### src/rtl/uart_pkt_dispatch.sv
// uart_pkt_dispatch: parses a 4-byte header and grants one engine per packet.
// Optional idle timeout in HDR1..HDR3/DRAIN: define UART_DISPATCH_TIMEOUT_EN.
module uart_pkt_dispatch #(
  parameter int num_eng_p = 3,
  parameter int timeout_p = 65535
) (
  input  logic                 clk_i,
  input  logic                 rst_ni,
  input  logic [7:0]           rx_data_i,
  input  logic                 rx_valid_i,
  output logic                 rx_ready_o,
  output logic [7:0]           eng_data_o,
  output logic [num_eng_p-1:0] eng_valid_o,
  input  logic [num_eng_p-1:0] eng_ready_i,
  output logic [num_eng_p-1:0] eng_start_o,
  input  logic [num_eng_p-1:0] eng_done_i,
  output logic [15:0]          len_o,
  output logic                 busy_o,
  output logic                 err_o,
  output logic [1:0]           err_code_o
);

  localparam int SW = (num_eng_p > 1) ? $clog2(num_eng_p) : 1;
  localparam logic [7:0] MAX_OP = 8'(num_eng_p);

  typedef enum logic [2:0] {
    HDR0, HDR1, HDR2, HDR3, PAYLOAD, DRAIN, WAIT_DONE
  } state_e;

  state_e               state_q, state_d;
  logic [7:0]           op_q, op_d;
  logic [7:0]           lsb_q, lsb_d;
  logic [15:0]          rem_q, rem_d;
  logic [15:0]          len_q, len_d;
  logic [SW-1:0]        sel_q, sel_d;
  logic [num_eng_p-1:0] start_q, start_d;
  logic                 err_q, err_d;
  logic [1:0]           code_q, code_d;
  logic [num_eng_p-1:0] sel_oh, op_oh, valid_c;
  logic                 ready_c, xfer, op_ok;
  logic [15:0]          hdr_len;

  assign hdr_len = {rx_data_i, lsb_q};
  assign op_ok   = (op_q != 8'd0) && (op_q <= MAX_OP);

  always_comb begin
    sel_oh = '0;
    op_oh  = '0;
    for (int k = 0; k < num_eng_p; k++) begin
      sel_oh[k] = (sel_q == SW'(k));
      op_oh[k]  = (op_q == 8'(k + 1));
    end
  end

  always_comb begin
    ready_c = 1'b0;
    valid_c = '0;
    unique case (state_q)
      HDR0, HDR1, HDR2, HDR3, DRAIN: ready_c = 1'b1;
      PAYLOAD: begin
        ready_c = eng_ready_i[sel_q];
        valid_c = sel_oh & {num_eng_p{rx_valid_i}};
      end
      default: ready_c = 1'b0;
    endcase
  end

  // Ready/valid are forced low while reset is held.
  assign rx_ready_o  = rst_ni & ready_c;
  assign eng_valid_o = rst_ni ? valid_c : '0;
  assign xfer        = rx_valid_i & rx_ready_o;

`ifdef UART_DISPATCH_TIMEOUT_EN
  localparam int TW = $clog2(timeout_p + 1);
  logic [TW-1:0] idle_q, idle_d;
  logic          timed;
  assign timed = (state_q == HDR1) || (state_q == HDR2) ||
                 (state_q == HDR3) || (state_q == DRAIN);
`endif

  always_comb begin
    state_d = state_q;
    op_d    = op_q;
    lsb_d   = lsb_q;
    rem_d   = rem_q;
    len_d   = len_q;
    sel_d   = sel_q;
    start_d = '0;
    err_d   = 1'b0;
    code_d  = code_q;
    unique case (state_q)
      HDR0: if (xfer) begin
        op_d    = rx_data_i;
        state_d = HDR1;
      end
      HDR1: if (xfer) state_d = HDR2;
      HDR2: if (xfer) begin
        lsb_d   = rx_data_i;
        state_d = HDR3;
      end
      HDR3: if (xfer) begin
        if (hdr_len < 16'd4) begin
          err_d   = 1'b1;
          code_d  = 2'd2;
          state_d = HDR0;
        end else if (!op_ok) begin
          err_d   = 1'b1;
          code_d  = 2'd1;
          rem_d   = hdr_len - 16'd4;
          state_d = (hdr_len == 16'd4) ? HDR0 : DRAIN;
        end else begin
          len_d   = hdr_len;
          sel_d   = SW'(op_q - 8'd1);
          rem_d   = hdr_len - 16'd4;
          start_d = op_oh;
          state_d = (hdr_len == 16'd4) ? WAIT_DONE : PAYLOAD;
        end
      end
      PAYLOAD: if (xfer) begin
        rem_d = rem_q - 16'd1;
        if (rem_q == 16'd1) state_d = WAIT_DONE;
      end
      DRAIN: if (xfer) begin
        rem_d = rem_q - 16'd1;
        if (rem_q == 16'd1) state_d = HDR0;
      end
      WAIT_DONE: if (eng_done_i[sel_q]) state_d = HDR0;
      default: state_d = HDR0;
    endcase
`ifdef UART_DISPATCH_TIMEOUT_EN
    idle_d = '0;
    if (timed && !xfer) begin
      if (idle_q == TW'(timeout_p - 1)) begin
        err_d   = 1'b1;
        code_d  = 2'd3;
        state_d = HDR0;
      end else begin
        idle_d = idle_q + 1'b1;
      end
    end
`endif
  end

  always_ff @(posedge clk_i or negedge rst_ni) begin
    if (!rst_ni) begin
      state_q <= HDR0;
      op_q    <= '0;
      lsb_q   <= '0;
      rem_q   <= '0;
      len_q   <= '0;
      sel_q   <= '0;
      start_q <= '0;
      err_q   <= 1'b0;
      code_q  <= '0;
    end else begin
      state_q <= state_d;
      op_q    <= op_d;
      lsb_q   <= lsb_d;
      rem_q   <= rem_d;
      len_q   <= len_d;
      sel_q   <= sel_d;
      start_q <= start_d;
      err_q   <= err_d;
      code_q  <= code_d;
    end
  end

`ifdef UART_DISPATCH_TIMEOUT_EN
  always_ff @(posedge clk_i or negedge rst_ni) begin
    if (!rst_ni) idle_q <= '0;
    else         idle_q <= idle_d;
  end
`endif

  assign eng_data_o  = rx_data_i;
  assign eng_start_o = start_q;
  assign len_o       = len_q;
  assign busy_o      = (state_q != HDR0);
  assign err_o       = err_q;
  assign err_code_o  = code_q;

endmodule
### config.mk
export PLATFORM = ihp-sg13g2
export DESIGN_NAME = uart_pkt_dispatch
export DESIGN_NICKNAME = d
export VERILOG_FILES = /design/src/rtl/uart_pkt_dispatch.sv
export SDC_FILE = /design/constraint.sdc
export NUM_CORES = 1
export LEC_CHECK = 0
export BUFFER_PORTS_ARGS = -buffer_cell sg13g2_buf_2
export CAP_MARGIN = 20
export CORE_MARGIN = 17
export CORE_UTILIZATION = 40
export CTS_CLUSTER_SIZE = 5
export DETAILED_ROUTE_END_ITERATION = 12
export MAX_ROUTING_LAYER = Metal4
export SLEW_MARGIN = 20
export SYNTH_ARGS = -nofsm -noshare
export SYNTH_HDL_FRONTEND = slang
export SYNTH_SLANG_ARGS = --single-unit
### constraint.sdc
create_clock -name clk_i -period 1.7 [get_ports clk_i]
set_input_delay 0.425 -clock clk_i [delete_from_list [all_inputs] [get_ports clk_i]]
set_output_delay 0.425 -clock clk_i [all_outputs]
set_load 0.01 [all_outputs]
* Word-level counts from Yosys, hierarchy flattened
Cells that the tools add are included.
** Word-level totals
- Register bits :: 59
- Latch bits :: 0
- Bits in writable memories :: 0
- Memory bits (read-only) :: 0
- Input bits :: 17
- Output and inout bits :: 35
- Word-level logic and storage cells :: 93
- Memories :: 0
** Cells by class
- $add $sub $neg :: 3
- Multiply operators :: 0
- Divide/modulo/power cells :: 0
- Order comparisons :: 3
- Equality and inequality tests :: 25
- Shift-type cells :: 0
- Mux-type cells :: 35
- Bitwise operators :: 4
- Reduce and logical (&&, ||, !) cells :: 14
** Operators with widths (number)
- $mux 3 :: 18
- $mux 16 :: 3
- $pmux 16 s2 :: 1
- $pmux 3 s7 :: 1
- $ne 2x2->1 const B :: 10
- $eq 16x1->1 const B :: 1
- $eq 16x3->1 const B :: 1
- $eq 8x2->1 const B :: 2
- $lt 16x3->1 const B :: 1
- $sub 16x1->16 const B :: 1
- $sub 16x3->16 const B :: 1
- $eq 3x3->1 const B :: 3
- $reduce_and 9->1 :: 1
- $eq 8x1->1 const B :: 1
- $le 8x2->1 const B :: 1
- $reduce_and 4->1 :: 2
- $reduce_bool 8->1 :: 1
- $eq 3x2->1 const B :: 2
- $mux 1 :: 6
- $mux 2 :: 3
- $reduce_or 5->1 :: 1
- $bmux 1 s2 :: 2
- $ne 2x1->1 const B :: 2
- $reduce_and 2->1 :: 2
- 16 further kinds :: 17

* Longest topological paths before layout
Gate-level depths: netlist (run 1).
- Depth after elaboration :: 7
- Depth in mapped cells :: 9
- Gate-level depth less buffers :: 6

* Least setup slack after synthesis (run 1)
OpenSTA, ideal clock, no wires.
- Path kind :: input to register
- From :: in rx_data_i[2]
- To :: reg rem_q[13]
- Setup time :: 0.128 ns
- Arrival time :: 1.259 ns
- Data required time :: 1.572 ns
- Setup slack :: 0.312 ns
- Stages :: 8
- Buffers on the path :: 2
- Cells stage by stage :: nor3_1 and4_1 a21o_1 a21o_1 buf_8 buf_8 o21ai_1 o21ai_1
** On the way
- Longest elaborated chain between the ends :: 4
- Elaborated cells between the ends (all ways) :: 7
- Those cells by class :: add/sub: 1; order compare: 1; eq/ne: 1; mux: 3; reduce/logical: 1
** RTL lines
- start, declared :: line 9 : input logic [7:0] rx_data_i,
- $sub 16x3->16 :: line 109, 114
- $mux 16 :: line 102 : if (hdr_len < 16'd4) begin
- $mux 16 :: line 101 : HDR3: if (xfer) begin
- $pmux 16 s2 :: line 91 : unique case (state_q)
- end signal, assigned :: line 159 : rem_q <= rem_d;
- end, declared :: line 33 : logic [15:0] rem_q, rem_d;
Parallel ways exist; a longest one is shown, timed or not. The select of a mux whose other input is x is not followed.
A chain may end at the register's enable or synchronous reset.

* Worst setup path after layout (run 1)
- From :: reg state_q[1]
- To :: out eng_valid_o[0]
** On the way
- Longest elaborated chain between the ends :: 3
** RTL lines
- start, declared :: line 30 : state_e state_q, state_d;
- start signal, assigned :: line 156 : state_q <= state_d;
- $eq 3x3->1 :: line 58 : unique case (state_q)
- $mux 3 :: line 58
- $mux 3 :: line 70 : assign eng_valid_o = rst_ni ? valid_c : '0;
- end, declared :: line 13 : output logic [num_eng_p-1:0] eng_valid_o,
Every way passes these cells.

==> summary.md, run 1 <==
| Metric | Value |
|---|---|
| Status | `finished with violations` |
| Failing checks | `max-fanout violations` |
| Total power | `5.41 mW` |
| Num CTS Buffers | `17` |
| Actual slew at the worst max-slew pin | `296 ps` |
| Number of synthesized register bits | `59` |
| Synth Cell Area | `0.00570 mm^2` |
| Worst-Skew Late Latency | `340 ps` |
| Switch share | `26.9%` |
| DRC Markers | `0` |
| Number of fill cells | `811` |
| Core Box Area | `0.0139 mm^2` |
| Die area | `0.0235 mm^2` |
| Clock root cell | `buf_4` |
| Power Dens Cells | `811 mW/mm^2` |
| I/O pin count | `52` |
| Final setup margin | `124 ps` |
| Setup_tns | `0 ps` |
| CTS Sinks | `59` |
| DR pass1 iterations | `4` |
| Setup Crit Path Kind | `reg2out` |
| Area grow syn2layout | `17.1%` |
| Count of non-filler cells in the finished layout | `410` |
| Leakage | `491 nW` |
| Initial antenna violation count | `0` |
| Int Pwr | `3.95 mW` |
| CP max FO | `7` |
| Syn avg cell area | `17.9 um^2` |
| Sequential fraction of the synthesis area | `50.7%` |
| Type of the worst min-delay path | `reg2reg` |
| Post-Place Worst Slack | `-26.9 ps` |
| Hpwl dp | `8.52 mm` |
| Slew headroom | `88.2%` |
| Crit end category | `output pin` |
| Startpoint Class | `flip-flop` |
| Post-Synthesis Cells | `318` |
| First-iteration detailed-routing DRC count | `96` |
| First-pass GRT wire length | `17.9 mm` |
| Final setup fails | `0` |
| Antenna-violating nets left | `0` |
| CP delay by family, top | `simple AND/OR/NAND/NOR gates` |
| CTS tree | `built` |
| Worst path slowest cell | `dfrbpq_2` |
| Final hold violation count | `0` |
| Mapped Nets | `335` |
| Hold buffers post-CTS | `0` |
| Seq pwr share | `54.9%` |
| Clock Skew | `13.1 ps` |
| Die Wd | `153 um` |
| WL/cell | `27.3 um` |
| Util after Layout | `47.8%` |
| DR vias | `2659` |
| Remaining Overflow, GRT | `0` |
| Placed Cells | `388` |
| Final nets | `424` |
| Worst-path cell chain | `inv_2 -> nand2_2 -> nor3_2 -> and2_1 -> nor2b_1 -> buf_2` |
| Num rows | `31` |
| Clk buf depth | `2` |
| Sw power | `1.45 mW` |
| DR vias/cell | `6.49` |
| Fmax | `635 MHz` |
| Post-synth cell types | `33` |
| Synth Warn # | `1` |
| Unrepaired setup endpoints after global routing | `false` |
| Final-report max-slew violation count | `0` |
| Clock power share | `20.9%` |
| Min Hold Slack | `288 ps` |
| Max-fanout violation count | `1` |
| Top cell type's share of synthesized area | `50.7%` |
| Largest net degree at the start of global routing | `17` |
| Worst path max stage delay | `220 ps` |
| Layout cell share with drive strength beyond 1 | `21.5%` |
| Most common cell after layout, fill and taps aside | `dfrbpq_1` |
| Period minus WS final | `1580 ps` |
| Buf+Inv Stages, Crit Path | `2` |
| Ranking of synthesized cells by area | `dfrbpq_1 (51%), mux2_1 (11%), o21ai_1 (6.0%), nor2_1 (3.8%), a21oi_1 (3.8%)` |
| Gr usage total | `9.43%` |
| Max-cap viol count | `0` |
| Total Wirelength | `11.2 mm` |
| # diodes | `0` |
| Largest area contributor in the netlist | `dfrbpq_1` |
| Combinational power share | `24.2%` |
| Gp weighted congestion | `0.629` |
| Worst path arrival time | `1150 ps` |
| Postcts setup bufs | `0` |
| Peak supply drop | `8630 uV` |
| Fin area | `0.00667 mm^2` |
| Clock-pin slew on the worst setup and hold paths | `30 ps` |
| Critical Path RT | `1270 ps` |
| Placed cell areas | `0.00624 mm^2` |
| Tap cells | `0` |
| Vias in the first global route | `2742` |
| Initial Util | `40.9%` |
| Most frequent cells in the layout | `dfrbpq_1 (58), buf_2 (54), o21ai_1 (38), buf_1 (34), mux2_1 (33)` |
| Fin crit share | `92.7%` |
| Die height | `153 um` |
| I/O Buffers | `51` |
| H-Tree Depth | `4` |
## worst paths after layout
path	cells past startpoint	slack (ps)	to	startpoint
min in group asynchronous	2	490	state_q[0]	rst_ni
worst min register to register	2	290	len_o[15]	len_o[15]
worst max-delay path	6	120	eng_valid_o[0]	state_q[1]
worst min-delay path	2	290	len_o[15]	len_o[15]
worst max register to register	7	260	rem_q[14]	lsb_q[5]
max in group asynchronous	4	660	len_o[3]	rst_ni
## power groups by stage
stage	logic [mW]	clock network (mW)	registers (mW)
floorplan	0.983	0	2.88
global placement	1.26	0	2.98
detailed placement	1.29	0	2.99
CTS	1.30	1.15	2.97
global route	1.46	1.22	3.03
finish	1.31	1.13	2.97
## flip-flops by register name, summed over array words and instances (netlist names)
| signal | flops |
|---|---|
| eng_start_o | 3 |
| err_code_o | 2 |
| err_o | 1 |
| len_o | 16 |
| lsb_q | 8 |
| op_q | 8 |
| rem_q | 16 |
| sel_q | 2 |
| state_q | 3 |
## worst min-delay path, delay by kind of cell, from the launching register on
family | cells | cell delay (ps)
flops | 1 | 180
simple gates | 1 | 40
compound gates | 1 | 40
## what timing repair did
| action | 4_1_cts | 5_1_grt |
|---|---|---|
| endpoints found under the setup margin | 2 | 2 |
| endpoints found under the hold margin | 0 | 0 |
| gates resized for setup | 2 | 2 |
## kinds of logic after synthesis
kind of cell              Yosys count  share of synthesized area (%)
DFF                                59                           50.7
muxes                              33                           10.5
and+or+nand+nor                   117                           19.2
AOI/OAI and AO/OA                  76                           13.1
xor gates and xnor gates            6                           1.53
buffers and inverters              27                           4.97
## per-layer routing
layer / vias to the layer above / wire length [um] / track usage [%]
Metal2: 1252 / 5870 / 16.8
Metal3: 51 / 5050 / 11.0
Metal1: 1356 / - / -
Metal5: - / 0 / -
Metal4: 0 / 259 / 0
## cell usage after synthesis
library cell,count
mux2_1,33
nand4_1,4
nand3b_1,1
nor2_1,30
dfrbpq_1,59
and2_1,13
a221oi_1,5
nand2b_1,5
or2_1,3
a22oi_1,3
o21ai_1,38
nand2_1,19
nor2b_1,4
nand3_1,2
nand2_2,1
a21oi_1,24
and3_1,3
nor2_2,1
buf_2,2
or3_1,3
xnor2_1,5
nor4_1,6
nor4_2,3
nor3_2,3
nor3_1,12
buf_1,11
xor2_1,1
buf_8,5
a21o_1,6
buf_4,2
nor2b_2,3
inv_1,7
and4_1,1
## layout make-up
type,instances,area (um^2),share of cell area (%)
inverters,7,39.9,0.598
multi-input cells,232,2540,38.0
clock buffers,17,392,5.87
repair buffers,90,784,11.7
flip-flops and latches,59,2890,43.4
clock inverters,5,27.2,0.408
(Power assumes the default switching activity.)
==> inputs of run 2 (changes only) <==
==> constraint.sdc (replaced) <==
create_clock -name clk_i -period 1.7 [get_ports clk_i]
set_input_delay 0.34 -clock clk_i [delete_from_list [all_inputs] [get_ports clk_i]]
set_output_delay 0.34 -clock clk_i [all_outputs]
set_load 0.01 [all_outputs]
==> run 2 against run 1 <==
The run still ends with max-fanout violations unresolved. Largest power group unchanged. Critical path depth decreased by 1. Worst hold slack got worse by 33 ps. Via count decreased by 1.4%. Sequential power about the same. Highest routed layer unchanged. Sequential share of layout area decreased by 0.086 points. Clock-buffer cell count unchanged. Core utilization increased by 0.065 points. Fmax increased by 0.73%. Clock skew decreased by 6.7 ps. Die area unchanged.
==> summary.md, run 2 (synthesis gave the netlist of run 1 again) <==
| Metric | Value |
|---|---|
| Status | `finished with violations` |
| Failing checks | `max-fanout violations` |
| Unrepaired setup endpoints after global routing | `false` |
| Period minus WS final | `1560 ps` |
| I/O Buffers | `51` |
| Startpoint Class | `flip-flop` |
| Core Box Area | `0.0139 mm^2` |
| Initial Util | `40.9%` |
| R2R Path End | `rem_q[4]` |
| WL/cell | `27.0 um` |
| Final setup margin | `136 ps` |
| Die area | `0.0235 mm^2` |
| I/O pin count | `52` |
| Seq pwr share | `54.8%` |
| Min-delay src | `rx_data_i[7]` |
| Clock Skew | `6.45 ps` |
| CTS tree | `built` |
| Initial antenna violation count | `0` |
| Switch share | `26.6%` |
| Number of fill cells | `809` |
| Worst hold endpoint | `lsb_q[7]` |
| Fmax | `639 MHz` |
| DR pass1 iterations | `4` |
| Vias in the first global route | `2861` |
| Util after Layout | `47.9%` |
| Final nets | `427` |
| Crit end category | `output pin` |
| Placed cell areas | `0.00624 mm^2` |
| Largest net degree at the start of global routing | `17` |
| Hpwl dp | `8.63 mm` |
| Most frequent cells in the layout | `dfrbpq_1 (59), buf_2 (53), o21ai_1 (38), buf_1 (38), mux2_1 (33)` |
| Fin crit share | `92.0%` |
| CTS Sinks | `59` |
| First-pass GRT wire length | `18.0 mm` |
| Layout cell share with drive strength beyond 1 | `20.8%` |
| Worst path arrival time | `1220 ps` |
| Setup Crit Path Kind | `reg2out` |
| Num rows | `31` |
| DR vias/cell | `6.35` |
| Post-Place Worst Slack | `-8.14 ps` |
| Critical Path RT | `1360 ps` |
| Worst-Skew Late Latency | `330 ps` |
| Clk buf depth | `2` |
| Worst R2R Setup Slack | `190 ps` |
| Hold buffers post-CTS | `0` |
| Most common cell after layout, fill and taps aside | `dfrbpq_1` |
| First-iteration detailed-routing DRC count | `120` |
| Slew headroom | `84.0%` |
| Gp weighted congestion | `0.632` |
| Area grow syn2layout | `17.2%` |
| Min Hold Slack | `255 ps` |
| Leakage | `494 nW` |
| Num CTS Buffers | `17` |
| Max-fanout violation count | `1` |
| CP max FO | `6` |
| # diodes | `0` |
| Fin area | `0.00668 mm^2` |
| R2r startpoint | `lsb_q[5]` |
| Power Dens Cells | `808 mW/mm^2` |
| Type of the worst min-delay path | `in2reg` |
| DRC Markers | `0` |
| H-Tree Depth | `4` |
| Combinational power share | `24.4%` |
| Total power | `5.40 mW` |
| Int Pwr | `3.96 mW` |
| Hold Path Stages | `2` |
| Total Wirelength | `11.2 mm` |
| R2R depth | `7` |
| Gr usage total | `9.35%` |
| Clock power share | `20.7%` |
| Max-cap viol count | `0` |
| Antenna-violating nets left | `0` |
| Clock root cell | `buf_4` |
| Final-report max-slew violation count | `0` |
| Remaining Overflow, GRT | `0` |
| Actual slew at the worst max-slew pin | `400 ps` |
| Tap cells | `0` |
| Die height | `153 um` |
| DR vias | `2621` |
| Peak supply drop | `9850 uV` |
| Final hold violation count | `0` |
| Final setup fails | `0` |
| Clock-pin slew on the worst setup and hold paths | `30 ps` |
| Die Wd | `153 um` |
| Sw power | `1.44 mW` |
[run 2: changes by cell type in the layout (fill, tap and decap cells not counted), sizes merged]
cell	previous run	this run
buf	107	110
[run 2: per-layer routing]
metal,vias to the layer above,global-route usage [%],wire (um)
Metal2,1213,16.2,5830
Metal1,1363,-,-
Metal3,45,11.1,5100
Metal4,0,0.252,225
Metal5,-,-,0
[run 2: power by group through the flow]
stage,sequential [mW],clock (mW),combinational [mW]
after floorplan,2.88,0,0.983
after global placement,2.98,0,1.28
after detailed placement,2.98,0,1.30
after CTS,2.96,1.13,1.31
after global routing,3.02,1.19,1.48
final,2.96,1.12,1.32
[run 2: how the worst max path moves through the flow]
stage                 startpoint        endpoint  cells past startpoint
global route          state_q[2]  eng_valid_o[0]                      6
CTS                   state_q[2]  eng_valid_o[0]                      6
finish                  sel_q[1]      rx_ready_o                      5
floorplan           rx_data_i[2]       rem_q[13]                      8
global placement    rx_data_i[3]        rem_q[4]                      8
detailed placement  rx_data_i[3]        rem_q[4]                      8
[run 2: area by class of cell]
class                   count  area, um^2  area share [%]
clock inverters             5        27.2           0.407
flip-flops and latches     59        2890            43.3
clock buffers              17         392            5.87
multi-input cells         232        2540            38.0
inverters                   7        39.9           0.598
repair buffers             93         795            11.9
[run 2: through the flow]
step                      instances  setup TNS [ps]
after detailed placement        391           -8.14
after global placement          391               0
after CTS                       413               0
final                           413               0
after global routing            413               0
after floorplan                 318               0
[run 2: worst max-delay path, stage by stage, from the launching register on]
cell and delay (ps):
dfrbpq_1 260, mux2_1 190, a221oi_1 180, buf_1 130, nor2_1 50, buf_2 90
[run 2: timing repair]
| item | in CTS | in global routing |
|---|---|---|
| resized for setup | 1 | 4 |
| setup buffers | 0 | 0 |
| endpoints found under the setup margin | 2 | 2 |
